--- src/rtl/alu_arbiter.sv ---
// alu_arbiter: round-robin sharing of one combinational ALU between NREQ
// requesters. The operands driving the ALU are registered, and the ALU result
// and flags are captured into a response register under a valid/ready
// handshake.
// Optional build macro ALU_ARB_LOCK_EN adds a req_lock input. An accepted
// locked request pins the following grants to the same requester.
module alu_arbiter #(
  parameter int NREQ   = 2,
  parameter int WORD_W = 32,
  parameter int OP_W   = 4
) (
  input  logic                     CLK,
  input  logic                     RST,
  input  logic [NREQ-1:0]          req_valid,
  input  logic [OP_W*NREQ-1:0]     req_op,
  input  logic [WORD_W*NREQ-1:0]   req_porta,
  input  logic [WORD_W*NREQ-1:0]   req_portb,
`ifdef ALU_ARB_LOCK_EN
  input  logic [NREQ-1:0]          req_lock,
`endif
  output logic [NREQ-1:0]          req_ready,
  output logic                     rsp_valid,
  input  logic                     rsp_ready,
  output logic [$clog2(NREQ)-1:0]  rsp_id,
  output logic [WORD_W-1:0]        rsp_out,
  output logic                     rsp_zf,
  output logic                     rsp_nf,
  output logic                     rsp_of,
  output logic [OP_W-1:0]          alu_op,
  output logic [WORD_W-1:0]        alu_porta,
  output logic [WORD_W-1:0]        alu_portb,
  input  logic [WORD_W-1:0]        alu_out,
  input  logic                     alu_zf,
  input  logic                     alu_nf,
  input  logic                     alu_of
);

  localparam int          ID_W = $clog2(NREQ);
  localparam int unsigned NR   = NREQ;

  typedef enum logic [1:0] {IDLE, EXEC, RESP} state_t;

  state_t            state, state_nx;
  logic [ID_W-1:0]   rr_ptr;
  logic              grant_any;
  logic [ID_W-1:0]   grant_id;
  logic [ID_W-1:0]   idx;
  logic              accept;

  logic [OP_W-1:0]   op_arr [NREQ];
  logic [WORD_W-1:0] a_arr  [NREQ];
  logic [WORD_W-1:0] b_arr  [NREQ];

`ifdef ALU_ARB_LOCK_EN
  logic              lock_active;
  logic [ID_W-1:0]   lock_owner;
`endif

  // Unpack the flat per-requester buses into indexable arrays.
  for (genvar g = 0; g < NREQ; g++) begin : g_unpack
    assign op_arr[g] = req_op[g*OP_W +: OP_W];
    assign a_arr[g]  = req_porta[g*WORD_W +: WORD_W];
    assign b_arr[g]  = req_portb[g*WORD_W +: WORD_W];
  end

  // Round-robin winner search starting just after the last granted requester.
  always_comb begin
    grant_any = 1'b0;
    grant_id  = '0;
    idx       = '0;
    for (int unsigned k = 1; k <= NR; k++) begin
      idx = ID_W'((32'(rr_ptr) + k) % NR);
`ifdef ALU_ARB_LOCK_EN
      if (!grant_any && req_valid[idx] && (!lock_active || idx == lock_owner)) begin
`else
      if (!grant_any && req_valid[idx]) begin
`endif
        grant_any = 1'b1;
        grant_id  = idx;
      end
    end
  end

  assign accept = (state == IDLE) && grant_any;

  // One-hot grant, only offered while idle.
  always_comb begin
    req_ready = '0;
    if (accept) req_ready[grant_id] = 1'b1;
  end

  // Next-state logic.
  always_comb begin
    state_nx = state;
    unique case (state)
      IDLE:    if (accept) state_nx = EXEC;
      EXEC:    state_nx = RESP;
      RESP:    if (rsp_ready) state_nx = IDLE;
      default: state_nx = IDLE;
    endcase
  end

  // State register.
  always_ff @(posedge CLK) begin
    if (RST) state <= IDLE;
    else     state <= state_nx;
  end

  // Operand, response, pointer and lock registers.
  always_ff @(posedge CLK) begin
    if (RST) begin
      rr_ptr      <= ID_W'(NREQ - 1);
      alu_op      <= '0;
      alu_porta   <= '0;
      alu_portb   <= '0;
      rsp_valid   <= 1'b0;
      rsp_id      <= '0;
      rsp_out     <= '0;
      rsp_zf      <= 1'b0;
      rsp_nf      <= 1'b0;
      rsp_of      <= 1'b0;
`ifdef ALU_ARB_LOCK_EN
      lock_active <= 1'b0;
      lock_owner  <= '0;
`endif
    end else begin
      unique case (state)
        IDLE: if (accept) begin
          alu_op    <= op_arr[grant_id];
          alu_porta <= a_arr[grant_id];
          alu_portb <= b_arr[grant_id];
          rsp_id    <= grant_id;
          rr_ptr    <= grant_id;
`ifdef ALU_ARB_LOCK_EN
          // While locked only the owner can win, so the winner's lock bit
          // alone decides whether the lock is set, kept or released.
          lock_active <= req_lock[grant_id];
          lock_owner  <= grant_id;
`endif
        end
        EXEC: begin
          rsp_out   <= alu_out;
          rsp_zf    <= alu_zf;
          rsp_nf    <= alu_nf;
          rsp_of    <= alu_of;
          rsp_valid <= 1'b1;
        end
        RESP: if (rsp_ready) rsp_valid <= 1'b0;
        default: ;
      endcase
    end
  end

endmodule
--- config.mk ---
export PLATFORM = ihp-sg13g2
export DESIGN_NAME = alu_arbiter
export DESIGN_NICKNAME = d
export VERILOG_FILES = /design/src/rtl/alu_arbiter.sv
export SDC_FILE = /design/constraint.sdc
export NUM_CORES = 1
export LEC_CHECK = 0
export ABC_AREA = 0
export BUFFER_PORTS_ARGS = -buffer_cell sg13g2_buf_4
export CAP_MARGIN = 10
export CORE_ASPECT_RATIO = 0.75
export CORE_MARGIN = 22
export CORE_UTILIZATION = 40
export CTS_BUF_LIST = sg13g2_buf_8 sg13g2_buf_16
export CTS_CLUSTER_SIZE = 5
export DETAILED_ROUTE_END_ITERATION = 12
export PLACE_DENSITY = 0.71
export SLEW_MARGIN = 20
export SYNTH_ARGS = -nofsm -noshare
export SYNTH_HDL_FRONTEND = slang
export SYNTH_SLANG_ARGS = --single-unit
export TNS_END_PERCENT = 10
--- constraint.sdc ---
create_clock -name CLK -period 1.22 [get_ports CLK]
set_clock_uncertainty 0.05 [all_clocks]
set_input_delay 0.366 -clock CLK [delete_from_list [all_inputs] [get_ports CLK]]
set_output_delay 0.366 -clock CLK [all_outputs]
set_load 0.1 [all_outputs]
==> results of run 1 <==
-- logic make-up after synthesis --
family / Yosys count / synth area share [%]
buf+inv: 47 / 7.11
compound gates: 195 / 21.4
flops: 108 / 59.1
simple gates: 144 / 12.4
other cells: 1 / 0.0810
-- per-stage QoR --
| stage | setup WS (ns) | instance area [µm²] | util (%) |
|---|---|---|---|
| after floorplan | 0.0196 | 9740 | - |
| after global placement | -0.0969 | 14000 | 63.2 |
| after detailed placement | -0.205 | 14000 | 63.3 |
| after CTS | -0.0867 | 14900 | 67.2 |
| after global routing | -0.113 | 14900 | 67.4 |
| final | -0.0645 | 14900 | 67.4 |
-- worst max-delay path, stage by stage (launching register included) --
cell	delay, ns
dfrbpq_2	0.19
nor2_2	0.10
and3_2	0.19
buf_16	0.10
-- power by group --
| group | internal, µW | switching (µW) |
|---|---|---|
| registers | 5180 | 113 |
| clock network | 1970 | 1010 |
| logic | 899 | 1620 |
-- worst max path at each step --
stage | slack, ns | cells after the start | endpoint | from
2_1_floorplan | 0.02 | 4 | req_ready[0] | req_valid[1]
3_3_place_gp | -0.1 | 7 | alu_portb[30] | req_valid[0]
3_5_place_dp | -0.21 | 8 | alu_portb[4] | req_valid[1]
4_1_cts | -0.09 | 3 | req_ready[0] | state[0]
5_1_grt | -0.11 | 3 | req_ready[0] | state[0]
6_report | -0.06 | 3 | req_ready[0] | state[0]
-- state kept, by name, indices dropped and copies added, names as in the netlist --
name       cells
alu_op         4
rsp_valid      1
rsp_out       32
state          2
rsp_nf         1
alu_porta     32
rr_ptr         1
rsp_id         1
rsp_of         1
rsp_zf         1
alu_portb     32
-- area by class of cell --
class	instances	share of cell area, %
clock inverters	4	0.146
inverters	2	0.0729
repair buffers	364	33.7
tie cells	108	5.25
multi-input cells	339	20.3
flip-flops and latches	108	35.5
clock buffers	17	5.02
-- routing by layer --
metal   vias to the layer above  track usage, %  share of wire [%]
Metal5                        -               0                  0
Metal4                        0               0               0.99
Metal3                       54            16.1                 47
Metal2                     2237            22.1                 52
Metal1                     2599               -                  -
-- timing repair --
| action | 4_1_cts | 5_1_grt |
|---|---|---|
| setup buffers | 5 | 0 |
| endpoints found under the setup margin | 7 | 43 |
| hold endpoints to repair | 0 | 0 |
| pin swaps | 3 | 0 |
| resized for setup | 10 | 8 |
-- layout by cell type, fill, tap and decap left out, drive strengths merged --
master  netlist  layout
a21oi       106     106
inv           2       6
a221oi        1       1
nor2b         3       3
nand2       131     131
dfrbpq      108     108
nor2          4       4
a22oi        58      58
nand2b        4       4
a21o         10      10
o21ai        20      20
and3          2       2
tiehi         1     108
buf          45     381
==> impl_metrics.json, run 1 <==
{
  "multi_input_area_mm2": 0.00303,
  "hold_violations": 0,
  "ys_seq_area_share_pct": 59.1,
  "portBuffers": 282,
  "die-width_um": 217,
  "grt_pass1_wl_um": 39500,
  "crit_required_ns": 0.80,
  "nFillCells": 1057,
  "clock_path_buffers": 2,
  "track_usage_pct": 9.39,
  "drv_fanout": 1,
  "setup_ws_ns": -0.0645,
  "tritoncts": "done",
  "r2r_cells": 7,
  "synth.avg_cell_area_um2": 18.1,
  "maxSlewViolCount": 0,
  "grt_overflow": 0,
  "hold_ws_ns": 0.175,
  "whs_path_depth": 2,
  "synth_cells": 495,
  "dr.pass1.iters": 4,
  "antenna_found_initial": 0,
  "ff2ff_setup_slack_ns": 0.06,
  "rows": 34,
  "cts.sinks": 108,
  "tap-cell-count": 0,
  "violations": "fanout limit, setup timing",
  "synth.most_common_cell": "nand2_1",
  "period_share_pct": 105,
  "grt_pass1_vias": 5351,
  "routed-wl-metal4_um": 265,
  "rsz0062_at_grt": "yes",
  "min_from": "RST",
  "synth_area_mm2": 0.00896,
  "start_util_pct": 40.5,
  "post-place-cells": 916,
  "static-leakage-power_uw": 0.591,
  "fmax_ghz": 0.779,
  "cts_root_buf": "buf_8",
  "min_to": "state[0]",
  "cts_max_level": 4,
  "ant_nets": 0,
  "num_io_pins": 283,
  "yosys-top-cells-area": "dfrbpq_1, a21oi_1, nand2_1",
  "drc": 0,
  "synth_top_area_share_pct": 59.1,
  "dr.first_iter.drc_count": 275,
  "insertion_delay_ns": 0.29,
  "ir_worst_vdd_v": 0.0167,
  "critPathKind": "register to primary output",
  "place.gp.congestion": 0.626,
  "via_per_inst": 5.19,
  "dieArea_mm2": 0.0376,
  "ys.flop_type": "dfrbpq_1",
  "ys_ff_latch": 108,
  "worstMarginPinSlew_ns": 0.205,
  "hold_buffers": 0,
  "wl_metal3_um": 12600,
  "stdcell_count": 942,
  "status": "finished with violations",
  "die_h_um": 174,
  "hold_class": "input port to register",
  "yosysUniqueCellTypes": 20,
  "areaGrowthSynthToFinish_pct": 66.6,
  "critPathLaunchType": "register",
  "routed_wl_um": 26700,
  "diodes": 0,
  "regArea_mm2": 0.00529,
  "synth_common_cells": "nand2_1, dfrbpq_1, a21oi_1",
  "yosysTopAreaCell": "dfrbpq_1",
  "r2r-start": "state[0]",
  "clk_pin_slew_ns": 0.03,
  "yosys_warnings": 1,
  "fin_tns_setup_ns": -0.119,
  "cts_made_buffers": 17,
  "end_kind": "primary output",
  "powerDensity_mw_per_mm2": 723,
  "final-setup-viol-count": 2,
  "period_minus_slack_ns": 1.28,
  "layout-drive-gt1-share_pct": 38.0,
  "grt_max_degree": 17,
  "drv_cap": 0,
  "core_area_mm2": 0.0221,
  "critPathArrivalTime_ns": 0.87,
  "power_uw": 10800,
  "wl_metal2_um": 13800,
  "r2r_end": "alu_portb[1]",
  "slew-limit-headroom_pct": 91.8,
  "path_max_fanout": 3,
  "dp_hpwl_um": 23200,
  "finalNetCount": 1116,
  "drt-wirelength-per-cell_um": 28.3,
  "vias": 4890
}
(Power assumes the default switching activity.)
==> inputs of run 2 (changes only) <==
Settings changed: PLACE_DENSITY 0.71 to 0.72.
==> run 2 against run 1 <==
The flow still finishes with violations (fanout limit, setup timing). Worst hold slack better by 0.0044 ns. Total power up 1.1%. Via count up 1.0%. Global-route usage up 0.40 points. Fmax down 1.8%. Setup slack worse by 0.023 ns.
==> impl_metrics.json, run 2 (synthesis results as in run 1) <==
{
  "die_h_um": 174,
  "hold_class": "input port to register",
  "areaGrowthSynthToFinish_pct": 69.7,
  "cpPeakStageDelay_ns": 0.20,
  "end_kind": "primary output",
  "violations": "fanout limit, setup timing",
  "drv_fanout": 1,
  "whs_path_depth": 3,
  "critPathKind": "register to primary output",
  "period_minus_slack_ns": 1.31,
  "grt_max_degree": 17,
  "grt_pass1_vias": 5348,
  "diodes": 0,
  "dieArea_mm2": 0.0376,
  "crit_required_ns": 0.80,
  "core_area_mm2": 0.0221,
  "start_util_pct": 40.5,
  "clk_pin_slew_ns": 0.03,
  "final_common_cell": "buf_4",
  "cts_root_buf": "buf_8",
  "cp.depth": 3,
  "final-setup-viol-count": 3,
  "tap-cell-count": 0,
  "dr.first_iter.drc_count": 235,
  "fmax_ghz": 0.765,
  "grt_overflow": 0,
  "hold_violations": 0,
  "status": "finished with violations",
  "finalNetCount": 1123,
  "portBuffers": 282,
  "period_share_pct": 107,
  "via_per_inst": 5.20,
  "rows": 34,
  "drv_cap": 0,
  "hold_ws_ns": 0.179,
  "track_usage_pct": 9.78,
  "cts.sinks": 108,
  "stdcell_count": 949,
  "hold_buffers": 0,
  "fin_tns_setup_ns": -0.170,
  "routed_wl_um": 27500,
  "dp_hpwl_um": 23700,
  "path_cells": "nor2_2 -> and3_2 -> buf_16",
  "tritoncts": "done",
  "maxSlewViolCount": 0,
  "critPathLaunchType": "register",
  "layout-drive-gt1-share_pct": 39.5,
  "worstMarginPinSlew_ns": 0.216,
  "powerDensity_mw_per_mm2": 718,
  "cts_max_level": 4,
  "critPathArrivalTime_ns": 0.89,
  "mostFrequentLayoutCells": "buf_4, nand2_1, tiehi",
  "ant_nets": 0,
  "num_io_pins": 283,
  "cp.buffers_inverters": 1,
  "cts_made_buffers": 17,
  "place.gp.congestion": 0.648,
  "slew-limit-headroom_pct": 91.4,
  "top_regs": "alu_porta (32), alu_portb (32), rsp_out (32)",
  "dr.pass1.iters": 4,
  "die-width_um": 217,
  "setup_ws_ns": -0.0876,
  "insertion_delay_ns": 0.30,
  "vias": 4939,
  "antenna_found_initial": 0,
  "critical-path-top-delay-family": "simple AND/OR/NAND/NOR gates",
  "drt-wirelength-per-cell_um": 28.9,
  "drc": 0,
  "static-leakage-power_uw": 0.578,
  "post-route-util_pct": 68.6,
  "post-place-cells": 921,
  "r2r_cells": 8,
  "slowest_stage": "and3_2",
  "ir_worst_vdd_v": 0.00986,
  "place_ws_ns": -0.147,
  "path_max_fanout": 4,
  "clock_path_buffers": 2,
  "rsz0062_at_grt": "yes",
  "grt_pass1_wl_um": 41400
}
run 2: cell types whose count changed in the layout (fill, tap and decap cells not counted), sizes merged:
cell	change
buf	+7
run 2: layout make-up:
cell class                 count  area, µm²
fill                        1051       6950
clock buffer                  17        749
sequential                   108       5290
clock inverter                 4       21.8
timing repair buffer         371       5270
inverter                       2       10.9
multi-input combinational    339       3070
tie                          108        784
run 2: report_power, final:
group | switching (µW) | internal [µW]
combinational | 1650 | 965
sequential | 117 | 5180
clock | 1030 | 1970
run 2: layer usage:
metal	track usage [%]	wire length [µm]
Metal5	0	0
Metal4	0	274
Metal3	16.3	12800
Metal2	23.6	14400
run 2: worst min-delay path, cell delays in order:
cell     delay [ns]
buf_4          0.06
nand2_2        0.03
a21oi_1        0.05
run 2: through the flow:
step	area, µm²	power [µW]
after floorplan	9740	6900
after global placement	14100	7810
after detailed placement	14100	7860
after CTS	15000	10900
after global routing	15200	11200
final	15200	10900
run 2: worst paths after layout:
kind	from	end	slack, ns
hold / removal	req_portb[1]	alu_portb[1]	0.18
setup / recovery	state[1]	req_ready[1]	-0.09
hold reg to reg	rsp_of	rsp_of	0.25
setup reg to reg	state[1]	alu_portb[4]	0
run 2: repair_timing:
action | 4_1_cts | 5_1_grt
setup buffers | 5 | 2
gates resized for setup | 13 | 32
pin swaps | 3 | 11
endpoints found under the setup margin | 4 | 51
==> inputs of run 3 (changes only) <==
Settings changed: CORE_ASPECT_RATIO 0.75 to unset, CTS_CLUSTER_SIZE 5 to unset.
==> run 3 against run 2 <==
The run still ends with fanout limit, setup timing unresolved. Non-clock buffer count up 2. Core utilization down 0.65 points. First-iteration DRC count up 4.7%. Global-route usage down 0.078 points. Die area down 0.36%. Critical path depth unchanged. Sequential power about the same.
==> impl_metrics.json, run 3 (synthesis results as in run 1) <==
{
  "static-leakage-power_uw": 0.581,
  "internal_power_uw": 8040,
  "powerDensity_mw_per_mm2": 722,
  "antenna_found_initial": 0,
  "drv_cap": 0,
  "maxSlewViolCount": 0,
  "maxUsedRoutingLayer": "Metal4",
  "grt_pass1_wl_um": 39700,
  "combPwrFrac_pct": 23.4,
  "insertion_delay_ns": 0.30,
  "place.gp.congestion": 0.631,
  "num_io_pins": 283,
  "clock_path_buffers": 2,
  "drc": 0,
  "slew-limit-headroom_pct": 93.1,
  "critPathArrivalTime_ns": 0.88,
  "dr.pass1.iters": 4,
  "whs_path_depth": 2,
  "critPathKind": "register to primary output",
  "hold_violations": 0,
  "fmax_ghz": 0.773,
  "layout-drive-gt1-share_pct": 36.3,
  "drt-wirelength-per-cell_um": 28.9,
  "drv_fanout": 1,
  "crit_required_ns": 0.80,
  "grt_overflow": 0,
  "critPathLaunch": "state[0]",
  "via_per_inst": 5.16,
  "ff2ff_setup_slack_ns": 0,
  "grt_pass1_vias": 5332,
  "setup_ws_ns": -0.0738,
  "cts_root_buf": "buf_8",
  "period_minus_slack_ns": 1.29,
  "min_to": "rsp_valid",
  "vias": 4910,
  "rsz0062_at_grt": "yes",
  "routed-wl-metal4_um": 435,
  "period_share_pct": 106,
  "die-width_um": 194,
  "cts_made_buffers": 17,
  "top_regs": "alu_porta (32), alu_portb (32), rsp_out (32)",
  "critPathLaunchType": "register",
  "final-setup-viol-count": 2,
  "r2r-start": "state[0]",
  "grt_max_degree": 17,
  "worstMarginPinSlew_ns": 0.173,
  "ir_worst_vdd_v": 0.0245,
  "power_uw": 10800,
  "power_switching_uw": 2760,
  "hold_class": "input port to register",
  "violations": "fanout limit, setup timing",
  "tritoncts": "done",
  "multi_input_area_mm2": 0.00302,
  "diodes": 0,
  "regArea_mm2": 0.00529,
  "rows": 39,
  "areaGrowthSynthToFinish_pct": 67.0,
  "clk_pin_slew_ns": 0.03,
  "r2r_cells": 7,
  "routed_wl_um": 27500,
  "dr.first_iter.drc_count": 246,
  "pwr-share-clk_pct": 27.6,
  "track_usage_pct": 9.70,
  "dieArea_mm2": 0.0375,
  "start_util_pct": 40.7,
  "status": "finished with violations",
  "hold_ws_ns": 0.181,
  "wl_metal2_um": 14600,
  "wl_metal3_um": 12500,
  "finalNetCount": 1125,
  "swShare_pct": 25.5,
  "core_area_mm2": 0.0220,
  "die_h_um": 194,
  "path_max_fanout": 3,
  "mostFrequentLayoutCells": "buf_4, nand2_1, tiehi",
  "ant_nets": 0,
  "hold_buffers": 0,
  "cts.sinks": 108,
  "r2r_end": "alu_portb[21]",
  "end_kind": "primary output",
  "min_from": "rsp_ready",
  "final_common_cell": "buf_4",
  "nFillCells": 1039,
  "dp_hpwl_um": 23600,
  "cts_max_level": 4,
  "tap-cell-count": 0,
  "portBuffers": 282,
  "p_seq_share_pct": 49.0
}
==> run 3: power by group through the flow <==
| stage | sequential (µW) | clock [µW] | combinational [µW] |
|---|---|---|---|
| after floorplan | 6290 | 0 | 606 |
| after global placement | 5330 | 0 | 2460 |
| after detailed placement | 5340 | 0 | 2490 |
| after CTS | 5290 | 3030 | 2520 |
| after global routing | 5310 | 3150 | 2650 |
| final | 5290 | 2980 | 2520 |
==> run 3: metal layers <==
layer	GRT usage, %	up-vias
Metal2	23.8	2221
Metal5	0	-
Metal3	15.9	70
Metal1	-	2619
Metal4	0	0
==> run 3: repair_timing <==
action | in CTS | in global routing
setup buffers | 6 | 0
setup endpoints to repair | 2 | 47
endpoints found under the hold margin | 0 | 0
resized for setup | 8 | 4
pin swaps | 3 | 0
==> run 3: how the worst max path moves through the flow <==
stage / end / slack (ns) / cells past startpoint
2_1_floorplan: req_ready[0] / 0.02 / 4
3_3_place_gp: alu_porta[22] / -0.07 / 7
5_1_grt: req_ready[0] / -0.14 / 3
6_report: req_ready[0] / -0.07 / 3
3_5_place_dp: alu_portb[21] / -0.11 / 7
4_1_cts: req_ready[0] / -0.09 / 3
==> run 3: critical path, cell delays in order (launching register included) <==
cell and delay (ns):
dfrbpq_2 0.18, nor2_2 0.10, and3_2 0.19, buf_16 0.10
==> run 3: layout make-up <==
class	count	share of cell area, %
Clock buffer	17	5.01
Clock inverter	4	0.146
Timing Repair Buffer	373	33.9
Multi-Input combinational cell	339	20.2
Sequential cell	108	35.4
Tie cell	108	5.24
Inverter	2	0.0728
==> run 3: through the flow <==
| step | instance area (µm²) | std cells | setup slack (ns) | util (%) | setup TNS (ns) |
|---|---|---|---|---|---|
| finish | 15000 | 951 | -0.0738 | 68.0 | -0.138 |
| floorplan | 9740 | 602 | 0.0196 | - | 0 |
| global route | 15000 | 951 | -0.136 | 68.0 | -2.47 |
| global placement | 14100 | 924 | -0.0685 | 64.0 | -1.62 |
| CTS | 14900 | 951 | -0.0889 | 67.9 | -0.177 |
| detailed placement | 14100 | 924 | -0.114 | 64.0 | -3.39 |
